This design was run with modified .lib files in place of the original ASAP7 PDK's. Gate delays, capacitances and power were changed (see the excerpt below), so these are not the results of the original ASAP7. The PDK's .lef, .gds and wire RC files are unchanged.

[config.mk]
export PLATFORM = asap7
export DESIGN_NAME = quick_cpu_loader
export DESIGN_NICKNAME = d
export VERILOG_FILES = /design/src/rtl/quick_cpu_pkg.sv /design/src/rtl/quick_cpu_stb_sync.sv /design/src/rtl/quick_cpu_loader.sv
export SDC_FILE = /design/constraint.sdc
export NUM_CORES = 1
export LEC_CHECK = 0
export BUFFER_PORTS_ARGS = -buffer_cell BUFx2_ASAP7_75t_R
export CELL_PAD_IN_SITES_DETAIL_PLACEMENT = 0
export CELL_PAD_IN_SITES_GLOBAL_PLACEMENT = 2
export CORE_ASPECT_RATIO = 0.5
export CORE_UTILIZATION = 43
export CORNER = TC
export DETAILED_ROUTE_END_ITERATION = 6
export PLACE_DENSITY_LB_ADDON = 0.08
export SYNTH_ARGS = -nofsm -noshare
export SYNTH_HDL_FRONTEND = slang
export SYNTH_SLANG_ARGS = --single-unit
export TC_NLDM_LIB_FILES = /design/modified/asap7sc7p5t_AO_RVT_TT_nldm_211120.lib /design/modified/asap7sc7p5t_INVBUF_RVT_TT_nldm_220122.lib /design/modified/asap7sc7p5t_OA_RVT_TT_nldm_211120.lib /design/modified/asap7sc7p5t_SIMPLE_RVT_TT_nldm_211120.lib /design/modified/asap7sc7p5t_SEQ_RVT_TT_nldm_220123.lib
[constraint.sdc]
# times in ps, capacitances in fF
create_clock -name clk -period 870 [get_ports clk]
set_input_delay 174 -clock clk [delete_from_list [all_inputs] [get_ports clk]]
set_output_delay 174 -clock clk [all_outputs]
set_load 3 [all_outputs]
[src/rtl/quick_cpu_pkg.sv]
// Shared definitions for the quick_cpu program loader.
// Frame header constant, loader states and frame-length limit.
package quick_cpu_pkg;

    localparam logic [7:0] SYNC_BYTE = 8'hA5;

    typedef enum logic [2:0] {
        ST_IDLE,
        ST_LEN,
        ST_DATA,
        ST_CSUM,
        ST_DONE,
        ST_ERR
    } ld_state_t;

    // Legal LEN is 1..2**aw inclusive.
    function automatic logic len_ok(input logic [7:0] b, input int aw);
        return (b != 8'h00) && (int'(b) <= (1 << aw));
    endfunction

endpackage

[src/rtl/quick_cpu_stb_sync.sv]
// Two-flop synchroniser for the async byte strobe plus a
// delay flop; emits a one-cycle pulse per rising edge.
module quick_cpu_stb_sync (
    input  logic clk,
    input  logic rst,
    input  logic async_in,
    output logic pulse
);

    logic s1, s2, s3;

    always_ff @(posedge clk) begin
        if (rst) begin
            s1 <= 1'b0;
            s2 <= 1'b0;
            s3 <= 1'b0;
        end else begin
            s1 <= async_in;
            s2 <= s1;
            s3 <= s2;
        end
    end

    assign pulse = s2 & ~s3;

endmodule

[src/rtl/quick_cpu_loader.sv]
// Frame loader: receives SYNC/LEN/data/CSUM bytes, writes program
// RAM and holds the CPU in reset until a verified frame lands.
module quick_cpu_loader
    import quick_cpu_pkg::*;
#(
    parameter int         ADDR_W = 4,
    parameter logic [7:0] SYNC   = SYNC_BYTE
) (
    input  logic              clk,
    input  logic              rst,
    input  logic              load_en,
    input  logic [7:0]        in_data,
    input  logic              in_stb,
    output logic              mem_we,
    output logic [ADDR_W-1:0] mem_addr,
    output logic [7:0]        mem_wdata,
    output logic              cpu_hold,
    output logic              done,
    output logic              err
);

    localparam int LW = ADDR_W + 1;

    ld_state_t         state, state_n;
    logic [LW-1:0]     len, len_n;
    logic [LW-1:0]     count, count_n;
    logic [7:0]        csum, csum_n;
    logic              hold_n;
    logic              wr_pend, wr_pend_n;
    logic [ADDR_W-1:0] wr_addr, wr_addr_n;
    logic [7:0]        wr_data, wr_data_n;
    logic              stb;

    quick_cpu_stb_sync u_sync (
        .clk      (clk),
        .rst      (rst),
        .async_in (in_stb),
        .pulse    (stb)
    );

    always_ff @(posedge clk) begin
        if (rst) begin
            state    <= ST_IDLE;
            len      <= '0;
            count    <= '0;
            csum     <= '0;
            cpu_hold <= 1'b0;
            done     <= 1'b0;
            err      <= 1'b0;
            wr_pend  <= 1'b0;
            wr_addr  <= '0;
            wr_data  <= '0;
        end else begin
            state    <= state_n;
            len      <= len_n;
            count    <= count_n;
            csum     <= csum_n;
            cpu_hold <= hold_n;
            done     <= (state_n == ST_DONE);
            err      <= (state_n == ST_ERR);
            wr_pend  <= wr_pend_n;
            wr_addr  <= wr_addr_n;
            wr_data  <= wr_data_n;
        end
    end

    // Output write stage; a pending write survives a load_en drop.
    always_ff @(posedge clk) begin
        if (rst) begin
            mem_we    <= 1'b0;
            mem_addr  <= '0;
            mem_wdata <= '0;
        end else begin
            mem_we    <= wr_pend;
            mem_addr  <= wr_addr;
            mem_wdata <= wr_data;
        end
    end

    always_comb begin
        state_n   = state;
        len_n     = len;
        count_n   = count;
        csum_n    = csum;
        hold_n    = cpu_hold;
        wr_pend_n = 1'b0;
        wr_addr_n = wr_addr;
        wr_data_n = wr_data;
        case (state)
            ST_IDLE: begin
                if (stb && load_en && in_data == SYNC) begin
                    state_n = ST_LEN;
                    hold_n  = 1'b1;
                end
            end
            ST_LEN: begin
                if (!load_en) begin
                    state_n = ST_ERR;
                end else if (stb) begin
                    if (!len_ok(in_data, ADDR_W)) begin
                        state_n = ST_ERR;
                    end else begin
                        len_n   = LW'(in_data);
                        count_n = '0;
                        csum_n  = '0;
                        state_n = ST_DATA;
                    end
                end
            end
            ST_DATA: begin
                if (!load_en) begin
                    state_n = ST_ERR;
                end else if (stb) begin
                    wr_pend_n = 1'b1;
                    wr_addr_n = count[ADDR_W-1:0];
                    wr_data_n = in_data;
                    csum_n    = csum ^ in_data;
                    count_n   = count + LW'(1);
                    if (count + LW'(1) == len)
                        state_n = ST_CSUM;
                end
            end
            ST_CSUM: begin
                if (!load_en) begin
                    state_n = ST_ERR;
                end else if (stb) begin
                    if (in_data == csum) begin
                        state_n = ST_DONE;
                        hold_n  = 1'b0;
                    end else begin
                        state_n = ST_ERR;
                    end
                end
            end
            ST_DONE: begin
                if (!load_en)
                    state_n = ST_IDLE;
            end
            ST_ERR: begin
                if (!load_en)
                    state_n = ST_IDLE;
            end
            default: state_n = ST_IDLE;
        endcase
    end

endmodule

[asap7_excerpts/config.mk]
# From asap7/config.mk (excerpt)
# A value set with ?= is a default, which the design's own settings replace.
export DONT_USE_CELLS          = *x1p*_ASAP7* *xp*_ASAP7*
export DONT_USE_CELLS          += SDF* ICG*
export PLACE_DENSITY ?= 0.60
export MIN_ROUTING_LAYER       ?= M2
export MIN_CLK_ROUTING_LAYER   ?= M4
export MAX_ROUTING_LAYER       ?= M7
[asap7_excerpts/tech.lef]
# From asap7/lef/asap7_tech_1x_201209.lef (excerpt)
LAYER M1
  TYPE ROUTING ;
  DIRECTION VERTICAL ;
  PITCH 0.036 ;
  WIDTH 0.018 ;
END M1
LAYER M2
  TYPE ROUTING ;
  DIRECTION HORIZONTAL ;
  WIDTH 0.018 ;
  PITCH 0.045 0.036 ;
END M2
LAYER M3
  TYPE ROUTING ;
  DIRECTION VERTICAL ;
  PITCH 0.036 ;
  WIDTH 0.018 ;
END M3
LAYER M4
  TYPE ROUTING ;
  DIRECTION HORIZONTAL ;
  PITCH 0.048 ;
  WIDTH 0.024 ;
END M4
LAYER M5
  TYPE ROUTING ;
  DIRECTION VERTICAL ;
  PITCH 0.048 ;
  WIDTH 0.024 ;
END M5
LAYER M6
  TYPE ROUTING ;
  DIRECTION HORIZONTAL ;
  PITCH 0.064 ;
  WIDTH 0.032 ;
END M6
LAYER M7
  TYPE ROUTING ;
  DIRECTION VERTICAL ;
  PITCH 0.064 ;
  WIDTH 0.032 ;
  TYPE ROUTING ;
  DIRECTION VERTICAL ;
END M7
# From asap7/lef/asap7sc7p5t_28_R_1x_220121a.lef (excerpt)
SITE asap7sc7p5t
  CLASS CORE ;
  SIZE 0.054 BY 0.270 ;
END asap7sc7p5t
[asap7_excerpts/setRC.tcl]
# From asap7/setRC.tcl (excerpt)
# Resistance in kohm and capacitance in fF, per um of wire. Final timing uses extracted values instead.
set_layer_rc -layer M2 -resistance 4.62311E-02 -capacitance 1.84542E-01
set_layer_rc -layer M3 -resistance 3.63251E-02 -capacitance 1.53955E-01
set_layer_rc -layer M4 -resistance 2.03083E-02 -capacitance 1.89434E-01
set_layer_rc -layer M5 -resistance 1.93005E-02 -capacitance 1.71593E-01
set_layer_rc -layer M6 -resistance 1.18619E-02 -capacitance 1.76146E-01
set_layer_rc -layer M7 -resistance 1.25311E-02 -capacitance 1.47030E-01
set_wire_rc -signal -resistance 3.23151E-02 -capacitance 1.73323E-01
set_wire_rc -clock -resistance 5.13971E-02 -capacitance 1.44549E-01
[asap7_excerpts/modified/cells.lib]
/* modified .lib (not the original values) */
/* Excerpt of the modified library that the flow read. Cells: for some kinds of gate, the type with
   the most instances after synthesis of the first run. It also covers part of the worst setup path
   after layout of the first run. Some of that path's arcs have their delay table, with only the
   index points near the path's slews and loads. Further tables are examples, with their first few
   index points only. Units and nominal conditions, the same in each file, are given once.
   Everything else is left out. */
/* /design/modified/asap7sc7p5t_AO_RVT_TT_nldm_211120.lib (modified) */
library (asap7sc7p5t_AO_RVT_TT_nldm_211120) {
  delay_model : table_lookup;
  capacitive_load_unit (1,ff);
  leakage_power_unit : "1pW";
  time_unit : "1ps";
  voltage_unit : "1V";
  input_threshold_pct_fall : 50;
  input_threshold_pct_rise : 50;
  nom_voltage : 0.7;
  output_threshold_pct_fall : 50;
  output_threshold_pct_rise : 50;
  slew_lower_threshold_pct_fall : 10;
  slew_lower_threshold_pct_rise : 10;
  slew_upper_threshold_pct_fall : 90;
  slew_upper_threshold_pct_rise : 90;
  lu_table_template (delay_template_7x7_x1) {
    variable_1 : input_net_transition;
    variable_2 : total_output_net_capacitance;
  }
  cell (AOI21x1_ASAP7_75t_R) {
    area : 0.11664;
    leakage_power () {
      value : 172.664;
    }
    pin (Y) {
      direction : output;
      function : "(!A1 * !B) + (!A2 * !B)";
      timing () {
        related_pin : "A1";
        timing_sense : negative_unate;
        timing_type : combinational;
        cell_rise (delay_template_7x7_x1) {
          index_1 ("5, 10");
          index_2 ("0.36, 0.72, 1.44");
          values ( \
            "7.73055, 9.17626, 11.9542", \
            "8.91054, 10.3425, 13.1371" \
          );
        }
      }
    }
    pin (A1) {
      direction : input;
      capacitance : 0.823265;
    }
    pin (A2) {
      direction : input;
      capacitance : 0.712834;
    }
    pin (B) {
      direction : input;
      capacitance : 0.839434;
    }
  }
}
/* /design/modified/asap7sc7p5t_INVBUF_RVT_TT_nldm_220122.lib (modified) */
library (asap7sc7p5t_INVBUF_RVT_TT_nldm_211120) {
  lu_table_template (delay_template_7x7_x1) {
    variable_1 : input_net_transition;
    variable_2 : total_output_net_capacitance;
  }
  power_lut_template (power_template_7x7_x1) {
    variable_1 : input_transition_time;
    variable_2 : total_output_net_capacitance;
  }
  cell (BUFx2_ASAP7_75t_R) {
    area : 0.0729;
    leakage_power () {
      value : 222.374;
    }
    pin (Y) {
      direction : output;
      function : "A";
      timing () {
        related_pin : "A";
        timing_sense : positive_unate;
        timing_type : combinational;
        cell_fall (delay_template_7x7_x1) {
          index_1 ("5, 10, 20");
          index_2 ("1.44, 2.88");
          values ( \
            "26.9647, 31.4158", \
            "29.4253, 33.9081", \
            "34.7981, 39.1559" \
          );
        }
      }
    }
    pin (A) {
      direction : input;
      capacitance : 0.45948;
    }
  }
  cell (BUFx3_ASAP7_75t_R) {
    area : 0.08748;
    pin (Y) {
      direction : output;
      function : "A";
      timing () {
        related_pin : "A";
        timing_sense : positive_unate;
        timing_type : combinational;
        cell_fall (delay_template_7x7_x1) {
          index_1 ("10, 20");
          index_2 ("5.76, 11.52, 23.04");
          values ( \
            "35.5125, 45.2545, 63.7927", \
            "40.8403, 50.3351, 68.8562" \
          );
        }
      }
    }
    pin (A) {
      direction : input;
      capacitance : 0.541447;
    }
  }
  cell (INVx1_ASAP7_75t_R) {
    area : 0.04374;
    leakage_power () {
      value : 93.109;
    }
    pin (Y) {
      direction : output;
      function : "!A";
      timing () {
        related_pin : "A";
        timing_sense : negative_unate;
        timing_type : combinational;
        cell_rise (delay_template_7x7_x1) {
          index_1 ("80, 160, 320");
          index_2 ("5.76, 11.52, 23.04, 46.08");
          values ( \
            "54.3196, 77.9532, 123.03, 213.516", \
            "74.7708, 106.1, 154.007, 243.749", \
            "102.852, 146.785, 210.057, 305.864" \
          );
        }
      }
      internal_power () {
        related_pin : "A";
        rise_power (power_template_7x7_x1) {
          index_1 ("5, 10, 20");
          index_2 ("0.72, 1.44, 2.88");
          values ( \
            "0.168991, 0.173412, 0.176399", \
            "0.161569, 0.165741, 0.167018", \
            "0.158967, 0.161604, 0.166846" \
          );
        }
      }
    }
    pin (A) {
      direction : input;
      capacitance : 0.421551;
    }
  }
}
/* /design/modified/asap7sc7p5t_OA_RVT_TT_nldm_211120.lib (modified) */
library (asap7sc7p5t_OA_RVT_TT_nldm_211120) {
  lu_table_template (delay_template_7x7_x1) {
    variable_1 : input_net_transition;
    variable_2 : total_output_net_capacitance;
  }
  cell (OA21x2_ASAP7_75t_R) {
    area : 0.10206;
    leakage_power () {
      value : 266.733;
    }
    pin (Y) {
      direction : output;
      function : "(A1 * B) + (A2 * B)";
      timing () {
        related_pin : "A1";
        timing_sense : positive_unate;
        timing_type : combinational;
        cell_rise (delay_template_7x7_x1) {
          index_1 ("40, 80, 160");
          index_2 ("1.44, 2.88");
          values ( \
            "33.3059, 37.2256", \
            "41.4373, 45.4623", \
            "52.4834, 56.7165" \
          );
        }
      }
    }
    pin (A1) {
      direction : input;
      capacitance : 0.521403;
    }
    pin (A2) {
      direction : input;
      capacitance : 0.549798;
    }
    pin (B) {
      direction : input;
      capacitance : 0.538295;
    }
  }
}
/* /design/modified/asap7sc7p5t_SIMPLE_RVT_TT_nldm_211120.lib (modified) */
library (asap7sc7p5t_SIMPLE_RVT_TT_nldm_211120) {
  lu_table_template (delay_template_7x7_x1) {
    variable_1 : input_net_transition;
    variable_2 : total_output_net_capacitance;
  }
  power_lut_template (power_template_7x7_x1) {
    variable_1 : input_transition_time;
    variable_2 : total_output_net_capacitance;
  }
  cell (AND3x1_ASAP7_75t_R) {
    area : 0.08748;
    leakage_power () {
      value : 145.094;
    }
    pin (Y) {
      direction : output;
      function : "(A * B * C)";
      timing () {
        related_pin : "A";
        timing_sense : positive_unate;
        timing_type : combinational;
        cell_rise (delay_template_7x7_x1) {
          index_1 ("80, 160");
          index_2 ("2.88, 5.76, 11.52");
          values ( \
            "60.428, 75.6403, 104.813", \
            "72.4259, 87.5602, 116.715" \
          );
        }
      }
    }
    pin (A) {
      direction : input;
      capacitance : 0.430521;
    }
    pin (B) {
      direction : input;
      capacitance : 0.403701;
    }
    pin (C) {
      direction : input;
      capacitance : 0.403172;
    }
  }
  cell (NAND2x1_ASAP7_75t_R) {
    area : 0.08748;
    leakage_power () {
      value : 170.61;
    }
    pin (Y) {
      direction : output;
      function : "(!A) + (!B)";
      timing () {
        related_pin : "A";
        timing_sense : negative_unate;
        timing_type : combinational;
        cell_rise (delay_template_7x7_x1) {
          index_1 ("5, 10, 20");
          index_2 ("0.72, 1.44");
          values ( \
            "9.23562, 11.8738", \
            "10.7623, 13.4871", \
            "14.0181, 16.6915" \
          );
        }
      }
    }
    pin (A) {
      direction : input;
      capacitance : 0.891165;
    }
    pin (B) {
      direction : input;
      capacitance : 0.891298;
    }
  }
  cell (NOR2x1_ASAP7_75t_R) {
    area : 0.08748;
    leakage_power () {
      value : 104.22;
    }
    pin (Y) {
      direction : output;
      function : "(!A * !B)";
      timing () {
        related_pin : "A";
        timing_sense : negative_unate;
        timing_type : combinational;
        cell_rise (delay_template_7x7_x1) {
          index_1 ("5, 10");
          index_2 ("0.72, 1.44");
          values ( \
            "8.64141, 11.2537", \
            "10.0414, 12.6743" \
          );
        }
      }
    }
    pin (A) {
      direction : input;
      capacitance : 0.670911;
    }
    pin (B) {
      direction : input;
      capacitance : 0.681511;
    }
  }
  cell (OR3x1_ASAP7_75t_R) {
    area : 0.08748;
    leakage_power () {
      value : 117.556;
    }
    pin (Y) {
      direction : output;
      function : "(A) + (B) + (C)";
      timing () {
        related_pin : "A";
        timing_sense : positive_unate;
        timing_type : combinational;
        cell_rise (delay_template_7x7_x1) {
          index_1 ("5, 10");
          index_2 ("0.72, 1.44");
          values ( \
            "12.2403, 15.0558", \
            "13.782, 16.5921" \
          );
        }
      }
    }
    pin (A) {
      direction : input;
      capacitance : 0.579679;
    }
    pin (B) {
      direction : input;
      capacitance : 0.542001;
    }
    pin (C) {
      direction : input;
      capacitance : 0.542281;
    }
  }
  cell (XNOR2x2_ASAP7_75t_R) {
    area : 0.16038;
    leakage_power () {
      value : 413.94;
    }
    pin (Y) {
      direction : output;
      function : "(A * B) + (!A * !B)";
      timing () {
        related_pin : "A";
        timing_sense : positive_unate;
        timing_type : combinational;
        when : "B";
        cell_rise (delay_template_7x7_x1) {
          index_1 ("5, 10");
          index_2 ("1.44, 2.88");
          values ( \
            "34.8568, 40.7394", \
            "36.6946, 42.5765" \
          );
        }
      }
      internal_power () {
        related_pin : "B";
        when : "!A";
        rise_power (power_template_7x7_x1) {
          index_1 ("5, 10, 20");
          index_2 ("1.44, 2.88");
          values ( \
            "0.641495, 0.651763", \
            "0.636309, 0.646151", \
            "0.628672, 0.638514" \
          );
        }
      }
    }
    pin (A) {
      direction : input;
      capacitance : 0.807304;
    }
    pin (B) {
      direction : input;
      capacitance : 0.780489;
    }
  }
}
/* /design/modified/asap7sc7p5t_SEQ_RVT_TT_nldm_220123.lib (modified) */
library (asap7sc7p5t_SEQ_RVT_TT_nldm_220123) {
  lu_table_template (delay_template_7x7) {
    variable_1 : input_net_transition;
    variable_2 : total_output_net_capacitance;
  }
  power_lut_template (passive_power_template_7x1) {
    variable_1 : input_transition_time;
  }
  cell (DFFHQNx1_ASAP7_75t_R) {
    area : 0.2916;
    leakage_power () {
      value : 466.366;
    }
    pin (QN) {
      direction : output;
      function : "IQN";
      timing () {
        related_pin : "CLK";
        timing_sense : non_unate;
        timing_type : rising_edge;
        cell_rise (delay_template_7x7) {
          index_1 ("5, 10, 20");
          index_2 ("0.72, 1.44, 2.88");
          values ( \
            "44.0725, 48.653, 56.1132", \
            "45.6946, 50.2803, 57.7421", \
            "48.7574, 53.3444, 60.8054" \
          );
        }
      }
    }
    pin (CLK) {
      direction : input;
      capacitance : 0.436757;
      internal_power () {
        when : "(!D * !QN)";
        fall_power (passive_power_template_7x1) {
          index_1 ("5, 10, 20");
          values ( \
            "0.636959, 0.63315, 0.626602" \
          );
        }
      }
    }
    pin (D) {
      direction : input;
      capacitance : 0.514116;
    }
    ff (IQN,IQNN) {
      clocked_on : "CLK";
      next_state : "!D";
    }
  }
}
# results with the modified .lib
# Word level (Yosys, flattened, before mapping)
# Cells that the tools add are included.
dict set report op_classes {
  add_sub_neg 1
  multipliers 0
  n_div 0
  order_cmp 1
  n_eq_ne 19
  n_shift 0
  muxes 30
  bitwise_logic 5
  n_reduce_logical 13
}
# cell count
set ops {}
lappend ops {{8-bit two-way mux} 5}
lappend ops {{3-bit two-way mux} 10}
lappend ops {{5-bit two-way mux} 5}
lappend ops {{2-bit != test (second input constant)} 9}
lappend ops {{8-bit one-hot mux with 2 select lines} 1}
lappend ops {{3-bit one-hot mux with 5 select lines} 1}
lappend ops {{3-bit == test (second input constant)} 4}
lappend ops {{5-bit one-hot mux with 2 select lines} 1}
lappend ops {{8-bit == test} 1}
lappend ops {{8-bit == test (second input constant)} 1}
lappend ops {{8-bit by 5-bit less-or-equal comparator with 1-bit output (second input constant)} 1}
lappend ops {{8-bit nonzero test} 1}
lappend ops {{8-bit XOR} 1}
lappend ops {{3-bit by 2-bit == test with 1-bit output (second input constant)} 2}
lappend ops {{1-bit two-way mux} 6}
lappend ops {{6-bit AND reduction} 1}
lappend ops {{5-bit by 1-bit adder with 5-bit output (second input constant)} 1}
lappend ops {{5-bit == test} 1}
lappend ops {{5-bit AND reduction} 1}
lappend ops {{4-bit AND reduction} 1}
lappend ops {{2-bit nonzero test} 2}
lappend ops {{3-bit by 1-bit == test with 1-bit output (second input constant)} 1}
lappend ops {{1-bit logical AND} 3}
lappend ops {{3-bit logical NOT} 1}
lappend ops {{other kinds (6)} 8}
dict set report totals {
  regBits 53
  latchBits 0
  ramBits 0
  mem_bits_ro 0
  input_bits 12
  out_inout_bits 16
  elab_cells 85
  mem_count 0
}

# Logic depth before layout (Yosys ltp)
# Gate-level depths: netlist of the first run.
dict set report logic_depth {
  word_depth 7
  mapped_depth 7
  mapped_depth_nobuf 6
}

# By module
# From an unflattened synthesis of the first run, not the netlist that was laid out.
dict set report unflattened {
  hier_cells 307
  area_unflattened_um2 40.080
}
# module instances cells_each area_per_inst_um2 seq_area_each_um2
set by_module_without_submodules {}
lappend by_module_without_submodules {quick_cpu_loader 1 298 38.637 14.580}
lappend by_module_without_submodules {quick_cpu_stb_sync 1 9 1.443 0.875}

# Worst setup path before layout of the first run
# Ideal clock, no wire load.
dict set report synth_path {
  path_type {input-to-reg}
  start {input in_data[0]}
  end {register len[2]}
  setup_time_ps 15.2
  arrival_time_ps 391.8
  t_required_ps 854.8
  path_slack_ps 463.1
  stages 7
  path_buffers 2
  cell_sequence {OR4x1 XNOR2x1 OR3x1 BUFx6f NAND2x1 OA211x2 BUFx6f}
}
dict set report synth_via {
  elab_chain_len 3
  word_cells_on_any_way 4
  classes_between {order compare: 1; reduce/logical: 3}
}
# element line
set synth_rtl {}
lappend synth_rtl {{start, declared} quick_cpu_loader.sv:12} ;# input logic [7:0] in_data,
lappend synth_rtl {{8-bit by 5-bit less-or-equal comparator with 1-bit output or 8-bit nonzero test (tied branches)} quick_cpu_pkg.sv:18} ;# return (b != 8'h00) && (int'(b) <= (1 << aw));
lappend synth_rtl {{1-bit logical AND (*)} quick_cpu_pkg.sv:18}
lappend synth_rtl {{4-bit AND reduction (no source line) (*)} --}
lappend synth_rtl {{end signal, assigned} quick_cpu_loader.sv:55} ;# len <= len_n;
lappend synth_rtl {{end, declared} quick_cpu_loader.sv:25} ;# logic [LW-1:0] len, len_n;
# Every way passes the cells marked *; elsewhere a longest branch is shown, timed or not.
# A chain may end at the register's enable or synchronous reset.

# The excerpt's cells in the synthesized netlist of the first run
# cell count area_um2
set synth_cell_usage {}
lappend synth_cell_usage {DFFHQNx1 53 15.455}
lappend synth_cell_usage {INVx1 43 1.881}
lappend synth_cell_usage {NOR2x1 17 1.487}
lappend synth_cell_usage {OA21x2 16 1.633}
lappend synth_cell_usage {AND3x1 15 1.312}
lappend synth_cell_usage {OR3x1 15 1.312}
lappend synth_cell_usage {XNOR2x2 13 2.085}
lappend synth_cell_usage {NAND2x1 11 0.962}
lappend synth_cell_usage {AOI21x1 10 1.166}
lappend synth_cell_usage {BUFx2 8 0.583}
lappend synth_cell_usage {BUFx3 3 0.262}
lappend synth_cell_usage {{types not in the excerpt (20)} 73 9.462}
lappend synth_cell_usage {{all cells} 277 37.602}

# Cell delays on the worst setup path of the routed design of the first run
# With extracted wires. A load is pins plus wire; the timer also models wire resistance, so a delay can differ from the table's value at that load.
dict set report layout_launch {
  path_type {input-to-reg}
  port_arrival_ps 174.0
}
# cell arc edge_in_out wire_delay_in_ps input_transition_ps output_load_fF cell_delay_ps
set layout_path_arcs {}
lappend layout_path_arcs {BUFx2 A->Y fall->fall 0.0 0.1 0.62 22.0}
lappend layout_path_arcs {BUFx3 A->Y fall->fall 0.1 10.0 22.48 59.7}
lappend layout_path_arcs {INVx1 A->Y fall->rise 8.1 90.2 11.71 80.8}
lappend layout_path_arcs {AND3x1 A->Y rise->rise 2.8 120.0 7.05 87.6}
lappend layout_path_arcs {OA21x2 A1->Y rise->rise 1.1 88.9 0.56 40.2}
dict set report layout_capture {
  arrival_time_ps 476.5
  t_required_ps 944.9
  path_slack_ps 468.4
}

# results with the modified .lib
==> results.json, run 1 <==
{
  "setup-tns-final_ps": 0,
  "synth_seq_cells": 53,
  "place_area_um2": 39.2,
  "synth_flop_cell": "DFFHQNx1",
  "place.gp.congestion": 0.531,
  "synth_commonest_cells": "DFFHQNx1 (53), INVx1 (43), NOR2x1 (17)",
  "synth_fa_ha_area_share_pct": 0,
  "cts_made_buffers": 5,
  "leakage_nw": 62.7,
  "route.m4.wl_um": 52,
  "cts_resized": 0,
  "critical_path_class": "in -> reg",
  "via_per_inst": 6.74,
  "synth_comb_area_leader": "simple AND/OR/NAND/NOR gates",
  "cpPeakStageDelay_ps": 88,
  "critPathCaptureType": "flip-flop",
  "status": "finished clean",
  "grt_pass1_vias": 2175,
  "final_area_um2": 40.2,
  "ctsHoldBuffers": 0,
  "drive_gt1_share_pct": 33.9,
  "clock.fmax_mhz": 2490,
  "synth-simple-area-share_pct": 21.1,
  "cts_max_path_buffers": 2,
  "final.setup_skew_ps": 5.21,
  "wl_m2_um": 336,
  "syn_nets": 289,
  "arrival_ps": 476,
  "wire_per_inst_um": 2.01,
  "yosysMostFrequentCell": "DFFHQNx1",
  "final_antenna_net_count": 0,
  "root_buffer": "BUFx4",
  "critPathSlowestCell": "AND3x1",
  "path_max_fanout": 25,
  "grt_first_pass_wirelength_um": 1100,
  "rsz0062_at_grt": "false",
  "dieHeight_um": 8.61,
  "n_fill_cell": 451,
  "cts_setup_buffers": 0,
  "synthCells": 277,
  "post-route-util_pct": 47.1,
  "clkSlewWorstSetupHoldPaths_ps": 42,
  "cts_max_level": 2,
  "initial_utilization_pct": 44.0,
  "grt-ovfl-total": 0,
  "portBuffers": 27,
  "num_rows": 24,
  "hold_path_class": "reg -> reg",
  "cts_tree": "built",
  "synth_top_area_share_pct": 41.1,
  "synth_area_per_cell_um2": 0.136,
  "synth-async-reset-ratio_pct": 0,
  "final_max_slew_viol_count": 0,
  "dp_hpwl_um": 496,
  "clock_sinks": 53,
  "dp_cells": 335,
  "antennaDiodeCount": 0,
  "area_delta_synth_final_pct": 6.86,
  "yosysSeqAreaShare_pct": 41.1,
  "synthXorXnorAreaFrac_pct": 6.90,
  "required_ps": 945,
  "die-area_um2": 131,
  "grt_usage_pct": 6.67,
  "stdcell_count": 343,
  "worst_slew_pin_slew_ps": 120,
  "maxCapViolCount": 0,
  "ys_top_cells_by_area": "DFFHQNx1 (41%), XNOR2x2 (5.5%), INVx1 (5.0%)",
  "fp.dieW_um": 15.2,
  "m3_wirelength_um": 288,
  "finalWirelength_um": 689,
  "cp_cell_sequence": "BUFx2, BUFx3, INVx1, AND3x1, OA21x2",
  "fin_crit_sh_pct": 46.2,
  "ios": 28,
  "grt_max_degree": 26,
  "coreArea_um2": 85.4,
  "slew_headroom_pct": 62.4,
  "clock_latency_ps": 87,
  "irDropWorstVdd_mv": 0.868,
  "fin_ws_ps": 468,
  "nNetsFinal": 306,
  "ys_warn_count": 1,
  "vias": 2313,
  "hold_viol": 0,
  "drc": 0,
  "min_period_ps": 402,
  "setup_violations": 0,
  "cp-start-kind": "primary input",
  "synth_top_area_cell": "DFFHQNx1",
  "synth_cell_types": 31,
  "initialDrtViolationCount": 47,
  "rrSetupSlack_ps": 542,
  "synth_compound_area_share_pct": 21.0,
  "p_per_area_nw_per_um2": 2990,
  "drt-pass1-iter-count": 2,
  "dp_slack_ps": 377,
  "top_layer": "M5",
  "synthesis.area_um2": 37.6
}
area by class of cell:
type                            count  area (µm²)  area share (%)
Multi-Input combinational cell    163        18.4            45.9
Sequential cell                    53        15.5            38.5
Timing Repair Buffer               28        2.06            5.12
Inverter                           43        1.88            4.68
Tap cell                           48        1.40            3.48
Clock buffer                        5       0.510            1.27
Clock inverter                      3       0.452            1.12
worst max-delay path, delay by kind of cell:
kind / cells / cell delay [ps]
AOI/OAI and AO/OA: 1 / 40
and+or+nand+nor: 1 / 88
buffers and inverters: 3 / 163
stage by stage:
stage | power, mW | hold WS (ps)
4_1_cts | 0.121 | 42.3
3_3_place_gp | 0.0888 | 43.0
2_1_floorplan | 0.0867 | 42.7
6_report | 0.120 | 41.3
5_1_grt | 0.123 | 42.5
3_5_place_dp | 0.0888 | 43.2
power by group:
group	internal [mW]	switching (mW)	leakage, nW	total [mW]
logic	0.00225	0.00325	37.7	0.00554
registers	0.0793	0.000107	23.5	0.0794
clock network	0.0130	0.0223	1.46	0.0353
total	0.0945	0.0257	62.7	0.120
registers in the layout (all words and copies together) (netlist names), 3 cells and up:
signal and count:
count 5, csum 8, len 5, mem_addr 4
mem_wdata 8, state 3, wr_addr 4, wr_data 8
layout by cell type (no fill, tap or decap):
master        netlist  final
OA211x2             6      6
XNOR2x1             2      2
AO31x2              4      4
NOR2x1             17     17
OR4x1               6      6
BUFx4               0      5
AND3x1             15     15
NAND2x1            11     11
XOR2x2              1      1
OA22x2              9      9
OA31x2              5      5
INVx4               0      1
INVx1              43     44
XNOR2x2            13     13
NOR3x1              1      1
AND4x1              8      8
OR2x4               1      1
AND2x2              5      5
AO32x1              1      1
OAI21x1             2      2
AND4x2              2      2
CKINVDCx5p33        0      1
OR5x1               1      1
OR3x1              15     15
BUFx2               8     27
AOI21x1            10     10
DFFHQNx1           53     53
OA21x2             16     16
OR2x2               3      3
AO21x1              8      8
AND5x1              1      1
BUFx3               3      1
cells by family after synthesis:
logic type | count (synthesis)
simple gates | 86
flops | 53
xor+xnor | 16
compound gates | 61
buf+inv | 61
final timing paths:
| kind | startpoint | end | cells after the start |
|---|---|---|---|
| setup / recovery | rst | wr_data[5] | 5 |
| hold / removal | wr_addr[0] | mem_addr[0] | 1 |
| setup reg to reg | state[1] | wr_data[5] | 4 |
| hold reg to reg | wr_addr[0] | mem_addr[0] | 1 |
per-layer routing:
metal | global-route usage (%) | vias to the layer above
M2 | 17.4 | 1262
M5 | 1.24 | 0
M7 | 0 | -
M4 | 2.60 | 12
M1 | - | 956
M3 | 11.3 | 83
M6 | 0 | 0
(Power assumes the default switching activity.)
==> run 2, diff against run 1 <==
--- a/config.mk
+++ b/config.mk
@@ -9,7 +9,7 @@
 export CELL_PAD_IN_SITES_DETAIL_PLACEMENT = 0
 export CELL_PAD_IN_SITES_GLOBAL_PLACEMENT = 2
 export CORE_ASPECT_RATIO = 0.5
-export CORE_UTILIZATION = 43
+export CORE_UTILIZATION = 39
 export CORNER = TC
 export DETAILED_ROUTE_END_ITERATION = 6
 export PLACE_DENSITY_LB_ADDON = 0.08
==> constraint.sdc (replaced) <==
# times in ps, capacitances in fF
create_clock -name clk -period 370 [get_ports clk]
set_input_delay 74 -clock clk [delete_from_list [all_inputs] [get_ports clk]]
set_output_delay 74 -clock clk [all_outputs]
set_load 3 [all_outputs]
# results with the modified .lib
==> run 2 against run 1 <==
Via count increased by 5.1%. Global-route usage fell by 0.081 points. Power grew to 2.8 times the previous value. Final area up 2.0%. Wire length up 6.2%. Register-to-register slack lost 470 ps. Critical path depth unchanged. Critical endpoint is now err.
==> results.json, run 2 (same netlist as run 1, synthesis figures left out) <==
{
  "final.setup_skew_ps": 6.20,
  "cpPeakStageDelay_ps": 82,
  "clock.fmax_mhz": 3340,
  "clkSlewWorstSetupHoldPaths_ps": 42,
  "cts_max_level": 2,
  "initial_utilization_pct": 40.3,
  "portBuffers": 27,
  "critPathSlowestCell": "DFFHQNx1",
  "hold_path_class": "in -> reg",
  "ios": 28,
  "antennaDiodeCount": 0,
  "slew_headroom_pct": 66.3,
  "num_rows": 25,
  "dp_hpwl_um": 528,
  "status": "finished clean",
  "drc": 0,
  "total_power_uw": 334,
  "drt-pass1-iter-count": 3,
  "multi_input_area_um2": 18.4,
  "grt_usage_pct": 6.59,
  "via_per_inst": 6.99,
  "required_ps": 450,
  "leakage_nw": 65.4,
  "biggestRegsByFlops": "csum (8), mem_wdata (8), wr_data (8)",
  "critical_path_class": "reg -> reg",
  "dieHeight_um": 8.94,
  "cp_cell_sequence": "OR4x1, XNOR2x2, AND5x1, AO32x1, OA21x2",
  "grt-ovfl-total": 0,
  "vias": 2432,
  "clock_sinks": 53,
  "p_per_area_nw_per_um2": 8140,
  "maxCapViolCount": 0,
  "irDropWorstVdd_mv": 2.15,
  "final_area_um2": 41.0,
  "cts_setup_buffers": 0,
  "cts_resized": 0,
  "wire_per_inst_um": 2.10,
  "setup_violations": 0,
  "place_area_um2": 39.5,
  "grt_first_pass_wirelength_um": 1130,
  "critPathCaptureType": "flip-flop",
  "grt_max_degree": 25,
  "mostFrequentLayoutCells": "DFFHQNx1 (53), INVx1 (44), BUFx2 (27)",
  "fin_crit_sh_pct": 80.9,
  "cp-start-kind": "flip-flop",
  "die-area_um2": 142,
  "nNetsFinal": 309,
  "ctsHoldBuffers": 0,
  "initialDrtViolationCount": 61,
  "path_max_fanout": 9,
  "min_period_ps": 299,
  "cts_made_buffers": 5,
  "n_fill_cell": 469,
  "clock_latency_ps": 89,
  "finalWirelength_um": 732,
  "path_delay_family": "simple AND/OR/NAND/NOR gates",
  "cts_tree": "built",
  "grt_pass1_vias": 2215,
  "coreArea_um2": 93.3,
  "hold_viol": 0,
  "final_max_slew_viol_count": 0,
  "cts_max_path_buffers": 2,
  "area_delta_synth_final_pct": 8.96,
  "cp.buffers_inverters": 0,
  "arrival_ps": 379,
  "rsz0062_at_grt": "false",
  "drive_gt1_share_pct": 34.6,
  "fp.dieW_um": 15.9,
  "seqCellArea_um2": 15.5,
  "place.gp.congestion": 0.526,
  "setup-tns-final_ps": 0,
  "final_common_cell": "DFFHQNx1",
  "final_antenna_net_count": 0,
  "post-route-util_pct": 43.9,
  "worst_slew_pin_slew_ps": 108,
  "root_buffer": "BUFx4"
}
-- run 2: final cells by class --
type / count / area share [%]
clock buffer: 7 / 3.38
inverter: 43 / 4.59
sequential: 53 / 37.7
timing repair buffer: 31 / 5.66
multi-input combinational: 163 / 45.0
clock inverter: 1 / 0.107
tap: 50 / 3.56
-- run 2: final timing paths --
check | start | to | slack, ps | cells after the start
setup / recovery | count[0] | err | 71 | 5
hold / removal | in_stb | u_sync.s1 | 11 | 2
setup reg to reg | count[0] | err | 71 | 5
hold reg to reg | u_sync.s1 | u_sync.s2 | 42 | 1
-- run 2: through the flow --
stage,setup slack (ps),hold slack (ps),instances
global placement,40.7,43.1,340
finish,70.5,11.0,348
floorplan,63.1,42.7,277
detailed placement,39.4,43.1,340
global route,61.4,7.37,348
CTS,69.5,9.76,348
-- run 2: routing by layer --
layer  track usage, %  wire length, µm
M7                  0                0
M6                  0                0
M5               1.61               16
M4               2.87               75
M3               11.2              297
M2               16.5              343
-- run 2: where the power goes --
part	leakage [nW]	total, mW	switching [mW]	internal, mW
Combinational	38.5	0.0133	0.00778	0.00551
Sequential	23.5	0.187	0.000260	0.186
Clock	3.35	0.134	0.0534	0.0802
-- run 2: worst reg2reg max path, stage delays in order, from the launching register on --
cell	delay, ps
DFFHQNx1	82
OR4x1	50
XNOR2x2	50
AND5x1	46
AO32x1	35
OA21x2	29
==> run 3, diff against run 2 <==
--- a/config.mk
+++ b/config.mk
@@ -9,7 +9,7 @@
 export CELL_PAD_IN_SITES_DETAIL_PLACEMENT = 0
 export CELL_PAD_IN_SITES_GLOBAL_PLACEMENT = 2
 export CORE_ASPECT_RATIO = 0.5
-export CORE_UTILIZATION = 39
+export CORE_UTILIZATION = 36
 export CORNER = TC
 export DETAILED_ROUTE_END_ITERATION = 6
 export PLACE_DENSITY_LB_ADDON = 0.08
==> constraint.sdc (replaced) <==
# times in ps, capacitances in fF
create_clock -name clk -period 260 [get_ports clk]
set_input_delay 52 -clock clk [delete_from_list [all_inputs] [get_ports clk]]
set_output_delay 52 -clock clk [all_outputs]
set_load 3 [all_outputs]
# results with the modified .lib
==> run 3 against run 2 <==
The run now ends with negative setup slack unresolved. Core utilization down 0.30 points. Largest power group unchanged. Via count increased by 5.3%. Sequential cell count is the same. Sequential share of layout area fell by 2.7 points. Highest routed layer unchanged. Critical path depth unchanged. Power rose by 24%. Die area grew 6.9%.
==> results.json, run 3 (same netlist as run 1, synthesis figures left out) <==
{
  "path_max_fanout": 5,
  "cts_max_path_buffers": 2,
  "drt-pass1-iter-count": 2,
  "final_max_slew_viol_count": 0,
  "grt_first_pass_wirelength_um": 1180,
  "setup-tns-final_ps": -57.3,
  "p_sw_uw": 90.3,
  "rsz0062_at_grt": "true",
  "cp.buffers_inverters": 0,
  "seq_power_share_pct": 64.1,
  "status": "finished with violations",
  "cp-start-kind": "flip-flop",
  "wire_per_inst_um": 2.03,
  "final_area_um2": 44.1,
  "place.gp.congestion": 0.537,
  "clock.fmax_mhz": 3500,
  "violations": "negative setup slack",
  "drc": 0,
  "grt_pass1_vias": 2368,
  "grt_usage_pct": 6.38,
  "grt_max_degree": 25,
  "critical_path_class": "reg -> reg",
  "dp_hpwl_um": 580,
  "maxCapViolCount": 0,
  "fin_ws_ps": -25.6,
  "critPathCaptureType": "flip-flop",
  "via_per_inst": 6.64,
  "cts_tree": "built",
  "total_power_uw": 414,
  "path_delay_family": "simple AND/OR/NAND/NOR gates",
  "coreArea_um2": 101,
  "final_common_cell": "DFFHQNx1",
  "final.setup_skew_ps": 5.10,
  "stdcell_count": 386,
  "pwr-share-comb_pct": 6.1,
  "root_buffer": "BUFx4",
  "final_antenna_net_count": 0,
  "p_clk_share_pct": 29.8,
  "leakage_nw": 74.3,
  "initial_utilization_pct": 37.2,
  "irDropWorstVdd_mv": 2.46,
  "clock_sinks": 53,
  "clock_latency_ps": 89,
  "cpPeakStageDelay_ps": 74,
  "initialDrtViolationCount": 39,
  "dieHeight_um": 9.23,
  "required_ps": 338,
  "slew_headroom_pct": 65.8,
  "mostFrequentLayoutCells": "DFFHQNx1 (52), INVx1 (42), BUFx3 (36)",
  "drive_gt1_share_pct": 43.4,
  "dp_cells": 374,
  "num_rows": 26,
  "fp.dieW_um": 16.5,
  "grt-ovfl-total": 0,
  "place_area_um2": 42.5,
  "ios": 28,
  "setup_violations": 3,
  "cp_cell_sequence": "OR4x1, XNOR2x2, AND5x1, AO32x1, OA21x2",
  "intPower_uw": 324,
  "p_per_area_nw_per_um2": 9390,
  "die-area_um2": 152,
  "vias": 2562,
  "antennaDiodeCount": 0,
  "nNetsFinal": 345,
  "n_fill_cell": 513,
  "worst_slew_pin_slew_ps": 110,
  "fin_crit_sh_pct": 110,
  "arrival_ps": 364,
  "critPathSlowestCell": "DFFHQNx2",
  "portBuffers": 27,
  "swShare_pct": 21.8,
  "biggestRegsByFlops": "csum (8), mem_wdata (8), wr_data (8)",
  "cts_made_buffers": 5,
  "clkSlewWorstSetupHoldPaths_ps": 41,
  "hold_path_class": "in -> reg",
  "finalWirelength_um": 783,
  "min_period_ps": 286,
  "area_delta_synth_final_pct": 17.4,
  "cts_max_level": 2,
  "hold_viol": 0
}
run 3: changes by cell type in the layout (fill, tap and decap cells not counted), sizes merged:
cell / previous run / this run
CKINVDC: 0 / 1
BUF: 38 / 71
INV: 44 / 45
OAI21: 2 / 3
run 3: through the flow:
stage / setup slack [ps] / hold slack, ps / utilization (%)
global placement: -39.7 / 42.9 / 42.0
global route: -30.6 / 0.513 / 43.6
CTS: -25.1 / 1.16 / 43.3
detailed placement: -44.6 / 43.4 / 42.0
floorplan: -24.3 / 42.7 / -
finish: -25.6 / 3.99 / 43.6
run 3: final timing paths:
| check | startpoint | endpoint | slack, ps | cells after the start |
|---|---|---|---|---|
| max reg2reg | count[1] | state[0] | -26 | 5 |
| max | count[1] | state[0] | -26 | 5 |
| min reg2reg | wr_data[1] | mem_wdata[1] | 39 | 1 |
| min | in_data[2] | wr_data[2] | 4 | 2 |
run 3: final cells by class:
class / count / area (µm²) / area share (%)
multi-input cells: 164 / 18.8 / 42.6
flip-flops and latches: 53 / 15.5 / 35.1
repair buffers: 66 / 5.45 / 12.4
inverters: 43 / 1.90 / 4.29
well taps: 52 / 1.52 / 3.44
clock buffers: 5 / 0.510 / 1.16
clock inverters: 3 / 0.481 / 1.09
run 3: per-layer routing:
metal	vias to the layer above	routed length (µm)	track usage [%]
M7	-	0	0
M6	0	0	0
M5	0	18	1.59
M4	18	76	2.34
M3	118	315	10.9
M2	1391	373	16.5
M1	1035	-	-
run 3: power groups by stage:
stage | Sequential (mW) | Clock (mW) | Combinational [mW]
4_1_cts | 0.266 | 0.126 | 0.0251
3_3_place_gp | 0.278 | 0 | 0.0247
3_5_place_dp | 0.278 | 0 | 0.0247
5_1_grt | 0.266 | 0.133 | 0.0266
6_report | 0.266 | 0.123 | 0.0253
2_1_floorplan | 0.278 | 0 | 0.0118
run 3: timing repair:
action                                 in CTS  in global routing
setup endpoints to repair                   4                 20
hold buffers                                1                  0
cloned                                      0                  1
endpoints found under the hold margin       1                  0
pin swaps                                   6                  6
resized for setup                           3                  5
setup buffers                               2                  1
run 3: worst register-to-register path, stage by stage (launching register included):
cell and delay [ps]:
DFFHQNx2 74, OR4x1 44, XNOR2x2 48, AND5x1 46, AO32x1 35, OA21x2 30
